### config.mk
export PLATFORM = asap7
export DESIGN_NAME = aud_player_stereo
export DESIGN_NICKNAME = d
export VERILOG_FILES = /design/src/rtl/aud_player_stereo.sv
export SDC_FILE = /design/constraint.sdc
export NUM_CORES = 1
export LEC_CHECK = 0
export ABC_AREA = 1
export ABC_CLOCK_PERIOD_IN_PS = 580
export BUFFER_PORTS_ARGS = -buffer_cell BUFx2_ASAP7_75t_R
export CORE_UTILIZATION = 40
export CORNER = BC
export CTS_CLUSTER_SIZE = 16
export DETAILED_ROUTE_END_ITERATION = 16
export HOLD_SLACK_MARGIN = 10.0
export PLACE_DENSITY = 0.62
export SYNTH_ARGS = -nofsm -noshare
export SYNTH_HDL_FRONTEND = slang
export SYNTH_SLANG_ARGS = --single-unit
### constraint.sdc
# times in ps, capacitances in fF
create_clock -name i_bclk -period 580 [get_ports i_bclk]
set_input_delay 0 -clock i_bclk [delete_from_list [all_inputs] [get_ports i_bclk]]
set_output_delay 0 -clock i_bclk [all_outputs]
set_load 5 [all_outputs]
### src/rtl/aud_player_stereo.sv
// aud_player_stereo
//   Stereo I2S / left-justified serializer for the audio DAC path. A one-entry
//   {left, right} buffer is filled through a valid/ready handshake. It is
//   drained into the shift registers at each frame start, which is the falling
//   edge of LRCK. Each channel's bits are then driven MSB-first on the DACDAT
//   pin. Everything runs on the posedge of the bit clock.
//
// Ports
//   i_bclk        bit clock (only clock)
//   i_rst_n       asynchronous active-low reset
//   i_daclrck     codec LR clock, low = left, high = right (bclk-synchronous)
//   i_en          playback enable
//   i_left_data   left sample  (DATA_W, two's complement)
//   i_right_data  right sample (DATA_W, two's complement)
//   i_valid       sample pair valid
//   o_ready       buffer empty / pair can be accepted
//   o_aud_dacdat  registered serial data
//   o_underrun    one-cycle pulse: frame started with an empty buffer
module aud_player_stereo #(
  parameter int DATA_W   = 16,
  parameter bit I2S_MODE = 1'b1
) (
  input  logic              i_bclk,
  input  logic              i_rst_n,
  input  logic              i_daclrck,
  input  logic              i_en,
  input  logic [DATA_W-1:0] i_left_data,
  input  logic [DATA_W-1:0] i_right_data,
  input  logic              i_valid,
  output logic              o_ready,
  output logic              o_aud_dacdat,
  output logic              o_underrun
);

  localparam int CNT_W = $clog2(DATA_W) + 1;

  typedef enum logic [1:0] {IDLE, DELAY, SHIFT, PAD} state_t;

  state_t              state, state_next;
  logic                lrck_q;
  logic                buf_full, buf_full_next;
  logic [DATA_W-1:0]   buf_l, buf_r;
  logic [DATA_W-1:0]   sh_l, sh_l_next;
  logic [DATA_W-1:0]   sh_r, sh_r_next;
  logic                chan, chan_next;      // 0 = left, 1 = right
  logic [CNT_W-1:0]    cnt, cnt_next;        // bits already driven this channel
  logic                dac_next;
  logic                und_next;

  logic lrck_fall, lrck_rise, accept;

  assign lrck_fall = lrck_q & ~i_daclrck;
  assign lrck_rise = ~lrck_q & i_daclrck;
  assign accept    = i_valid & ~buf_full;
  assign o_ready   = ~buf_full;

  // The shift registers shift left as bits go out, so the active channel's
  // next bit is always its MSB. cnt counts the bits already emitted; in
  // left-justified mode the MSB leaves on the edge cycle itself, so cnt starts
  // at 1 there.
  always_comb begin
    state_next    = state;
    buf_full_next = buf_full;
    sh_l_next     = sh_l;
    sh_r_next     = sh_r;
    chan_next     = chan;
    cnt_next      = cnt;
    dac_next      = 1'b0;
    und_next      = 1'b0;

    if (accept) begin
      buf_full_next = 1'b1;
    end

    if (!i_en) begin
      state_next = IDLE;
    end else if (lrck_fall) begin
      // Frame start. accept and buf_full are mutually exclusive, so a pair
      // arriving on this same edge stays in the buffer for the next frame.
      if (buf_full) begin
        sh_l_next     = buf_l;
        sh_r_next     = buf_r;
        buf_full_next = 1'b0;
      end else begin
        sh_l_next = '0;
        sh_r_next = '0;
        und_next  = 1'b1;
      end
      chan_next = 1'b0;
      if (I2S_MODE) begin
        state_next = DELAY;
        cnt_next   = '0;
      end else begin
        state_next = SHIFT;
        dac_next   = sh_l_next[DATA_W-1];
        sh_l_next  = {sh_l_next[DATA_W-2:0], 1'b0};
        cnt_next   = CNT_W'(1);
      end
    end else if (lrck_rise && (state != IDLE)) begin
      chan_next = 1'b1;
      if (I2S_MODE) begin
        state_next = DELAY;
        cnt_next   = '0;
      end else begin
        state_next = SHIFT;
        dac_next   = sh_r[DATA_W-1];
        sh_r_next  = {sh_r[DATA_W-2:0], 1'b0};
        cnt_next   = CNT_W'(1);
      end
    end else begin
      case (state)
        DELAY, SHIFT: begin
          if ((state == SHIFT) && (cnt == CNT_W'(DATA_W))) begin
            state_next = PAD;
          end else begin
            state_next = SHIFT;
            cnt_next   = cnt + CNT_W'(1);
            if (chan) begin
              dac_next  = sh_r[DATA_W-1];
              sh_r_next = {sh_r[DATA_W-2:0], 1'b0};
            end else begin
              dac_next  = sh_l[DATA_W-1];
              sh_l_next = {sh_l[DATA_W-2:0], 1'b0};
            end
          end
        end
        default: ;  // IDLE and PAD drive zero and wait for an edge
      endcase
    end
  end

  always_ff @(posedge i_bclk or negedge i_rst_n) begin
    if (!i_rst_n) begin
      state        <= IDLE;
      lrck_q       <= 1'b1;   // a low LRCK right after reset is a frame start
      buf_full     <= 1'b0;
      buf_l        <= '0;
      buf_r        <= '0;
      sh_l         <= '0;
      sh_r         <= '0;
      chan         <= 1'b0;
      cnt          <= '0;
      o_aud_dacdat <= 1'b0;
      o_underrun   <= 1'b0;
    end else begin
      state        <= state_next;
      lrck_q       <= i_daclrck;
      buf_full     <= buf_full_next;
      sh_l         <= sh_l_next;
      sh_r         <= sh_r_next;
      chan         <= chan_next;
      cnt          <= cnt_next;
      o_aud_dacdat <= dac_next;
      o_underrun   <= und_next;
      if (accept) begin
        buf_l <= i_left_data;
        buf_r <= i_right_data;
      end
    end
  end

endmodule

==> results of run 1 <==
## layer usage
layer	up-vias	global-route usage	routed length [um]
M4	33	0.0170	64
M7	-	0	0
M5	0	0.0271	37
M6	0	0	0
M3	143	0.146	606
M1	1776	-	-
M2	2516	0.157	461
## cell type report
cell class                 count  area share
sequential                    76       0.343
inverter                      48      0.0252
timing repair buffer         207       0.189
clock buffer                  15      0.0229
multi-input combinational    262       0.348
tie                           76      0.0396
tap                           92      0.0320
## sequential cells by signal, indices dropped and copies added (netlist names)
signal        count
lrck_q            1
o_underrun        1
buf_r            16
o_aud_dacdat      1
sh_l             16
cnt               5
chan              1
state             2
sh_r             16
buf_l            16
buf_full          1
## worst min path at each step
stage                          startpoint                   end  slack, ps  cells past startpoint
after floorplan                   i_rst_n      lrck_q$_DFF_PN1_        -26                      0
after global placement          i_daclrck      lrck_q$_DFF_PN1_          9                      1
after detailed placement        i_daclrck      lrck_q$_DFF_PN1_          9                      1
after CTS                 i_right_data[4]  buf_r[4]$_DFFE_PN0P_         -2                      5
after global routing      i_right_data[0]  buf_r[0]$_DFFE_PN0P_         10                      6
final                             i_rst_n   sh_l[2]$_DFFE_PN0P_         11                      5
## cell families after synthesis
| kind of cell | after synthesis |
|---|---|
| compound gates | 115 |
| xor+xnor | 4 |
| buf+inv | 73 |
| flops | 76 |
| other cells | 1 |
| simple gates | 143 |
## through the flow
| step | setup slack, ps | util | hold slack, ps | instances | instance area [sq um] |
|---|---|---|---|---|---|
| 4_1_cts | 245 | 0.524 | -2.24 | 739 | 81.3 |
| 2_1_floorplan | 372 | - | -25.8 | 487 | 65.9 |
| 6_report | 243 | 0.542 | 11.3 | 776 | 84.0 |
| 3_3_place_gp | 251 | 0.447 | 9.19 | 596 | 69.3 |
| 3_5_place_dp | 248 | 0.454 | 9.37 | 600 | 70.3 |
| 5_1_grt | 231 | 0.542 | 10.3 | 776 | 84.0 |
## power breakdown
part	leakage [nW]	switching, W	internal [W]
Combinational	29.6	0.000192	0.000193
Clock	1.57	0.0000667	0.0000815
Sequential	8.31	0.0000824	0.000293
Total	39.4	0.000341	0.000567
## worst max-delay path: stages (launching register included)
cell and delay [ps]:
DFFASRHQNx1 60, NOR2x2 71, NAND2x1 95, BUFx3 50
OAI22x1 21, NAND2x2 17, NAND2x2 7
## placed cells by master (no fill, tap or decap)
| cell | n |
|---|---|
| BUFx12f | 1 |
| BUFx8 | 4 |
| NOR3x2 | 1 |
| NAND3x1 | 2 |
| NOR3x1 | 1 |
| XNOR2x2 | 1 |
| XOR2x2 | 2 |
| INVx2 | 1 |
| BUFx12 | 2 |
| NOR2x1 | 44 |
| INVx1 | 47 |
| DFFASRHQNx1 | 76 |
| BUFx4 | 9 |
| AND2x2 | 3 |
| OAI21x1 | 38 |
| BUFx10 | 1 |
| BUFx2 | 201 |
| NOR2x2 | 1 |
| AOI21x1 | 11 |
| AO21x1 | 35 |
| TIEHIx1 | 76 |
| AND3x1 | 4 |
| NAND2x1 | 47 |
| XOR2x1 | 1 |
| OA21x2 | 1 |
| BUFx16f | 1 |
| NAND2x2 | 40 |
| BUFx3 | 3 |
| OAI22x1 | 30 |
==> summary.txt, run 1 <==
crit path time final: 337 ps
Final GP Congestion: 0.532
largest family of logic cells by synthesized area: simple AND/OR/NAND/NOR gates
Initial Util: 0.404
die area: 211 sq um
first-pass GRT wire length: 1940 um
TritonCTS clock tree: done
Buffers on Ports: 39
worst reg-to-reg path cell count: 6
Area Overhead vs Synth: 34.1%
Max-Cap Viols: 0
clock buffer count from CTS: 9
Pre-Repair DR Iteration Count: 3
Worst Setup End Kind: flop
Mapped Cells: 412
Detail Route Antenna Nets: 0
WP data arrival: 379 ps
Worst setup endpoint: sh_r[6]$_DFFE_PN0P_
CTS root buf: BUFx4
post-synthesis compound-gate area fraction: 0.212
Crit Path Category: flop to flop
most common flop cell mapped by yosys: DFFASRHQNx1
xor/xnor cell area share of the yosys netlist: 0.0105
post-synth top area cell: DFFASRHQNx1
FF-to-FF End: sh_r[6]$_DFFE_PN0P_
Via density: 5.76
Routed WL: 1170 um
count leader, synth: DFFASRHQNx1
vias in the first global route: 4324
CP required: 622 ps
fmax: 2970 MHz
Synth top area share: 0.460
FP Rows: 46
area occupied by multi-input gates: 29.2 sq um
final setup fails: 0
Syn Area/Cell: 0.152 sq um
Syn Std Cell Area: 62.6 sq um
Bufs on Longest Clock Path: 2
Hold Crit Class: input pin to asynchronous set/reset pin
CP Launch Type: flop
All-Layer GR Usage: 0.0711
clk slew on worst S/H paths: 17 ps
r2r setup slk: 243 ps
setup bufs post-CTS: 0
grt ovf: 0
Cell variety after synth: 24
fillers: 796
post-synthesis sequential area ratio: 0.460
setup TNS: 0 ps
share of layout cells above drive strength 1: 0.398
Initial DRC Count: 82
Ant. Diodes: 0
r2r startpoint: lrck_q$_DFF_PN1_
H-tree levels: 3
# DRC: 0
crit path from: lrck_q$_DFF_PN1_
simple-gate share of the synthesized area: 0.245
Sequential cell area: 28.8 sq um
unrepaired setup endpoints after global routing: false
Core Area: 155 sq um
fin crit share: 0.581
hold buffer count at CTS: 124
synth top area cells: DFFASRHQNx1, NAND2x2, OAI21x1, OAI22x1, NAND2x1
Warnings, synthesis: 1
Final Hold Vio Count: 0
fin nets: 717
Die W: 14.5 um
Die Y: 14.5 um
Clock Sink Count: 76
Crit Path Max Fanout: 35
total power draw: 0.000908 W
Slew HR: 0.306
clock latency on the worst-skew pair: 48 ps
Fin Clk Skew: 3.35 ps
post-cts gate resize count: 0
ys async rst share: 1.00
Pins Over Slew Limit: 0
Leakage: 39.4 nW
wire per inst: 1.51 um
adder-cell area share of the yosys netlist: 0
I/O pins: 40
worst-margin pin slew: 222 ps
status: finished, final reports clean
VDD IR max: 0.00201 V
vias: 4468
FF+latch count, synth: 76
Detailed Place HPWL: 721 um
pin count of the biggest net entering global routing: 66
ranking of synthesized cells by instance count: DFFASRHQNx1, INVx1, NAND2x1
power density over cell area: 10800 nW/um^2
(Power assumes the default switching activity.)
==> run 2, diff against run 1 <==
ABC_AREA = 0   (was 1)
ABC_CLOCK_PERIOD_IN_PS = 300   (was 580)
PLACE_DENSITY = 0.65   (was 0.62)
clock period = 300 ps   (was 580 ps; I/O delays follow)
==> run 2 against run 1 <==
Compared with the run above: die area shrank 11%; total power grew 71%; sequential power up 84%; critical path type unchanged; critical endpoint is now sh_l[11]$_DFFE_PN0P_.
==> summary.txt, run 2 <==
Hold Slack: 11.8 ps (+0.502 ps)
I/O pins: 40 (unchanged)
ys async rst share: 1.00 (unchanged)
critical-path cell list: NAND2x1, OR5x2, AND4x2, OAI21x1, BUFx3, AOI21x1
Detail Route Antenna Nets: 0 (unchanged)
fin crit share: 0.750 (+0.169)
fin nets: 648 (-9.6%)
hold path cells: 6
Crit Path Max Fanout: 16 (-54%)
CTS root buf: BUFx4
setup TNS: 0 ps (unchanged)
Syn Std Cell Area: 54.9 sq um (-12%)
r2r setup slk: 75 ps (-168 ps)
most common cell after layout, fill and taps aside: BUFx2
Clock Sink Count: 76 (unchanged)
ranking of synthesized cells by instance count: DFFASRHQNx1, AO21x1, NOR2x1
pin count of the biggest net entering global routing: 42 (-36%)
most common flop cell mapped by yosys: DFFASRHQNx1
slowest CP cell: DFFASRHQNx1
Syn Area/Cell: 0.159 sq um (+4.4%)
r2r startpoint: cnt[2]$_DFFE_PN0P_
clock latency on the worst-skew pair: 48 ps (about the same)
setup bufs post-CTS: 0 (unchanged)
synth top area cells: DFFASRHQNx1, AO21x1, OA211x2, NOR2x1, AOI22x1
Mapped Cells: 346 (-16%)
Ant. Diodes: 0 (unchanged)
vias in the first global route: 3997 (-7.6%)
post-synth top area cell: DFFASRHQNx1
WP data arrival: 258 ps (-121 ps)
Hold Crit Class: input pin to flop
vias: 4331 (-3.1%)
clk slew on worst S/H paths: 17 ps (about the same)
Fin Clk Skew: 2.57 ps (-0.779 ps)
Die W: 13.7 um (-5.5%)
VDD IR max: 0.00756 V (+280%)
clock buffer count from CTS: 9 (unchanged)
worst slack, placed: 82.3 ps (-166 ps)
post-synthesis sequential area ratio: 0.525 (+0.0649)
grt ovf: 0 (unchanged)
die area: 188 sq um (-11%)
crit path time final: 225 ps (-112 ps)
M3 WL post-DR: 559 um (-7.8%)
Final GP Congestion: 0.521 (-2.1%)
unrepaired setup endpoints after global routing: false
CP required: 333 ps (-289 ps)
most frequent cells in the layout: BUFx2, DFFASRHQNx1, TIEHIx1
Bufs on Longest Clock Path: 2 (unchanged)
Finished Layout Cells: 702 (-9.5%)
Slew HR: 0.550 (+0.245)
FF+latch count, synth: 76 (unchanged)
Final Hold Vio Count: 0 (unchanged)
Area Overhead vs Synth: 38.0%
worst reg-to-reg path cell count: 6 (unchanged)
total power draw: 0.00155 W (+71%)
CP Launch Type: flop
Initial Util: 0.405 (+0.00106)
Detailed Place HPWL: 641 um (-11%)
Synth top area share: 0.525 (+0.0649)
M2 WL: 447 um (-3.0%)
# placed instances: 526 (-12%)
Crit Path Category: flop to flop
Min-Delay Endpoint: buf_r[2]$_DFFE_PN0P_
Pre-Repair DR Iteration Count: 4 (+1)
final setup fails: 0 (unchanged)
count leader, synth: DFFASRHQNx1
Hold Startpoint: i_right_data[2]
FP Rows: 43 (-6.5%)
fmax: 4440 MHz (+50%)
Die Y: 13.7 um (-5.5%)
Worst Setup End Kind: flop
share of layout cells above drive strength 1: 0.463 (+0.0650)
Via density: 6.17 (+7.2%)
routed wl M4: 101 um (+58%)
wire per inst: 1.63 um (+8.1%)
worst-margin pin slew: 144 ps (-78.2 ps)
H-tree levels: 3 (unchanged)
power density over cell area: 20400 nW/um^2 (+89%)
Warnings, synthesis: 1 (unchanged)
first-pass GRT wire length: 1790 um (-8.1%)
Max-Cap Viols: 0 (unchanged)
fin worst setup slack: 74.9 ps (-168 ps)
status: finished, final reports clean
Buffers on Ports: 39 (unchanged)
Routed WL: 1140 um (-2.2%)
TritonCTS clock tree: done
Pins Over Slew Limit: 0 (unchanged)
Cell variety after synth: 31 (+29%)
FF-to-FF End: sh_l[11]$_DFFE_PN0P_
All-Layer GR Usage: 0.0721 (+0.00106)
CP max stage delay: 60 ps (-35 ps)
post-cts gate resize count: 0 (unchanged)
Leakage: 36.1 nW (-8.4%)
hold buffer count at CTS: 111 (-10%)
Initial DRC Count: 121 (+48%)
Core Area: 135 sq um (-13%)
# DRC: 0 (unchanged)
[run 2: cell count changes in the layout (fill, tap and decap cells not counted), sizes merged, moves of 3 or more]
cell	delta
AND4	+5
OA211	+31
OAI21	-35
OAI22	-29
OR3	+16
OA21	+18
INV	-29
AOI21	+5
AO21	+18
NOR2	-10
OR2	+3
AOI22	+15
NAND2	-78
[run 2: routing by layer]
metal,share of wire,global-route usage,up-vias
M2,0.39,0.163,2358
M7,0,0,-
M5,0.030,0.0274,0
M4,0.088,0.0258,32
M6,0,0,0
M3,0.49,0.139,260
M1,-,-,1681
[run 2: through the flow]
stage	cell area, sq um	utilization
2_1_floorplan	58.2	-
3_3_place_gp	61.8	0.457
3_5_place_dp	61.8	0.457
4_1_cts	72.2	0.533
5_1_grt	75.8	0.559
6_report	75.8	0.559
[run 2: logic make-up (layout without fill, tap and decap cells)]
kind of cell / count (synthesis) / count (layout) / share of synthesized area
buffers and inverters: 45 / 240 / 0.0584
DFF: 76 / 76 / 0.525
xor gates and xnor gates: 2 / 2 / 0.00584
other: 1 / 76 / 0.000797
AOI/OAI and AO/OA: 141 / 141 / 0.275
and+or+nand+nor: 81 / 81 / 0.135
[run 2: worst max-delay path by stage]
stage | start | endpoint | slack (ps) | depth (start not counted)
floorplan | cnt[2]$_DFFE_PN0P_ | sh_l[15]$_DFFE_PN0P_ | 102 | 6
global placement | lrck_q$_DFF_PN1_ | sh_l[9]$_DFFE_PN0P_ | 84 | 6
detailed placement | cnt[2]$_DFFE_PN0P_ | sh_l[6]$_DFFE_PN0P_ | 82 | 6
CTS | lrck_q$_DFF_PN1_ | sh_l[13]$_DFFE_PN0P_ | 79 | 6
global route | lrck_q$_DFF_PN1_ | sh_l[3]$_DFFE_PN0P_ | 69 | 6
finish | cnt[2]$_DFFE_PN0P_ | sh_l[11]$_DFFE_PN0P_ | 75 | 6
[run 2: report_power, final]
part           internal [W]  switching [W]
clock              0.000192       0.000132
sequential         0.000571       0.000120
combinational      0.000302       0.000231
total               0.00106       0.000483
[run 2: critical path: cells and delay by family (launching register included)]
family	cells	cell delay, ps
compound gates	2	26
buf+inv	1	30
flops	1	60
simple gates	3	89
[run 2: cell type report]
type,count,area [sq um]
timing repair buffer,206,15.2
tap,86,2.51
inverter,18,0.787
tie,76,3.32
clock inverter,1,0.0729
multi-input combinational,224,22.8
fill,640,59.7
sequential,76,28.8
clock buffer,15,2.20
==> run 3, diff against run 2 <==
ABC_CLOCK_PERIOD_IN_PS = 190   (was 300)
clock period = 190 ps   (was 300 ps; I/O delays follow)
==> run 3 against run 2 <==
Compared with the run above: worst hold slack worse by 0.33 ps; global-route usage is 0.081 points higher; critical path type unchanged; sequential cell count stayed put; clock-buffer cell count is 1 lower; design area is 0.96% higher; setup slack worse by 72 ps; highest routed layer unchanged.
==> summary.txt, run 3 (same netlist as run 2, synthesis figures left out) <==
Routed WL: 1140 um (about the same)
vias: 4344 (+0.30%)
Min-Delay Endpoint: buf_r[15]$_DFFE_PN0P_
post-route cell area: 76.5 sq um (+0.96%)
H-tree levels: 3 (unchanged)
worst reg-to-reg path cell count: 6 (unchanged)
share of layout cells above drive strength 1: 0.470 (+0.00755)
Initial DRC Count: 95 (-21%)
Worst Setup End Kind: flop
vias in the first global route: 3956 (-1.0%)
NetSw: 0.000761 W (+58%)
setup TNS: 0 ps (unchanged)
Pre-Repair DR Iteration Count: 4 (unchanged)
total power draw: 0.00236 W (+52%)
TritonCTS clock tree: done
status: finished, final reports clean
register share of total power: 0.460 (+0.014)
Pins Over Slew Limit: 0 (unchanged)
grt ovf: 0 (unchanged)
Bufs on Longest Clock Path: 2 (unchanged)
Leakage: 37.6 nW (+4.0%)
Final GP Congestion: 0.529 (+1.5%)
Ant. Diodes: 0 (unchanged)
clock latency on the worst-skew pair: 47 ps (about the same)
Hold Crit Class: input pin to flop
VDD IR max: 0.0113 V (+50%)
Comb power frac: 0.372 (+0.028)
unrepaired setup endpoints after global routing: true
Fin Clk Skew: 2.61 ps (+0.0368 ps)
Via density: 6.14 (-0.41%)
fin crit share: 0.985 (+0.235)
Core Area: 135 sq um (unchanged)
final setup fails: 0 (unchanged)
Buffers on Ports: 39 (unchanged)
# DRC: 0 (unchanged)
r2r setup slk: 3 ps (-72 ps)
hold path cells: 6 (unchanged)
CP required: 223 ps (-110 ps)
I/O pins: 40 (unchanged)
worst-margin pin slew: 99.7 ps (-44.2 ps)
pin count of the biggest net entering global routing: 38 (-9.5%)
fmax: 5340 MHz (+20%)
DP Area: 63.9 sq um (+3.4%)
first-pass GRT wire length: 1810 um (+1.3%)
r2r startpoint: lrck_q$_DFF_PN1_
Hold Startpoint: i_right_data[15]
Slew HR: 0.688 (+0.138)
Crit Path Category: flop to flop
Area Overhead vs Synth: 39.4%
Detailed Place HPWL: 698 um (+8.8%)
fin nets: 654 (+0.93%)
Final Hold Vio Count: 0 (unchanged)
power density over cell area: 30800 nW/um^2 (+51%)
Die W: 13.7 um (unchanged)
most frequent cells in the layout: BUFx2, DFFASRHQNx1, TIEHIx1
most common cell after layout, fill and taps aside: BUFx2
Crit Path Max Fanout: 10 (-6)
sw frac: 0.323 (+0.0106)
Clock Sink Count: 76 (unchanged)
All-Layer GR Usage: 0.0729 (+0.000809)
CTS root buf: BUFx4
Initial Util: 0.405 (unchanged)
clk slew on worst S/H paths: 17 ps (about the same)
Max-Cap Viols: 0 (unchanged)
cell-internal power: 0.00160 W (+50%)
crit path time final: 187 ps (-37.9 ps)
die area: 188 sq um (unchanged)
Die Y: 13.7 um (unchanged)
wire per inst: 1.62 um (-0.62%)
Clock Power Share: 0.168 (-0.041)
Detail Route Antenna Nets: 0 (unchanged)
CP Launch Type: flop
FF-to-FF End: sh_l[6]$_DFFE_PN0P_
clock buffer count from CTS: 9 (unchanged)
FP Rows: 43 (unchanged)
WP data arrival: 220 ps (-38 ps)
-- run 3: changes by cell type in the layout (fill, tap and decap cells not counted), moves of 3 or more --
cell / delta
BUFx2: -11
BUFx3: +11
BUFx6f: +9
BUFx12: -3
-- run 3: stage by stage --
step	util	setup WS [ps]	cells	hold WS, ps
4_1_cts	0.545	1.13	672	-1.44
3_3_place_gp	0.472	4.75	544	7.80
2_1_floorplan	-	-3.69	421	-25.8
6_report	0.565	2.82	707	11.4
3_5_place_dp	0.472	3.62	544	7.48
5_1_grt	0.565	-0.582	707	9.96
-- run 3: power by group through the flow --
stage | sequential (W) | clock, W | combinational [W]
after floorplan | 0.00109 | 0 | 0.000573
after global placement | 0.00110 | 0 | 0.000670
after detailed placement | 0.00110 | 0 | 0.000680
after CTS | 0.00109 | 0.000401 | 0.000851
after global routing | 0.00110 | 0.000416 | 0.000921
final | 0.00108 | 0.000397 | 0.000878
-- run 3: layer usage --
layer / vias up / GRT usage / routed length, um / share of wire
M7: - / 0 / 0 / 0
M6: 0 / 0 / 0 / 0
M5: 0 / 0.0235 / 37 / 0.032
M4: 33 / 0.0227 / 98 / 0.086
M3: 224 / 0.142 / 574 / 0.50
M2: 2395 / 0.170 / 434 / 0.38
M1: 1692 / - / - / -
-- run 3: layout make-up --
cell class,count,area [sq um]
Inverter,18,0.787
Clock inverter,1,0.0729
Multi-Input combinational cell,224,22.9
Tap cell,86,2.51
Clock buffer,14,1.55
Timing Repair Buffer,212,16.5
Sequential cell,76,28.8
Tie cell,76,3.32
Fill cell,672,58.9
-- run 3: critical path, cell delays in order, from the launching register on --
cell and delay (ps):
DFFASRHQNx1 57, AND2x4 23, NAND2x2 12, AND4x2 35, OAI21x1 13, BUFx6f 20
AOI21x1 10
-- run 3: how the worst max path moves through the flow --
stage / depth (start not counted) / to / startpoint / slack, ps
after floorplan: 6 / sh_l[15]$_DFFE_PN0P_ / cnt[0]$_DFFE_PN0P_ / -4
after global placement: 6 / sh_l[5]$_DFFE_PN0P_ / state[0]$_DFFE_PN0P_ / 5
after detailed placement: 6 / sh_r[6]$_DFFE_PN0P_ / lrck_q$_DFF_PN1_ / 4
after CTS: 6 / sh_r[6]$_DFFE_PN0P_ / lrck_q$_DFF_PN1_ / 1
after global routing: 6 / sh_l[13]$_DFFE_PN0P_ / lrck_q$_DFF_PN1_ / -0.6
final: 6 / sh_l[6]$_DFFE_PN0P_ / lrck_q$_DFF_PN1_ / 3
-- run 3: repair_timing --
action,in CTS,in global routing
endpoints found under the setup margin,0,31
endpoints found under the hold margin,95,31
setup buffers,0,2
hold buffers,113,33
resized for setup,0,3
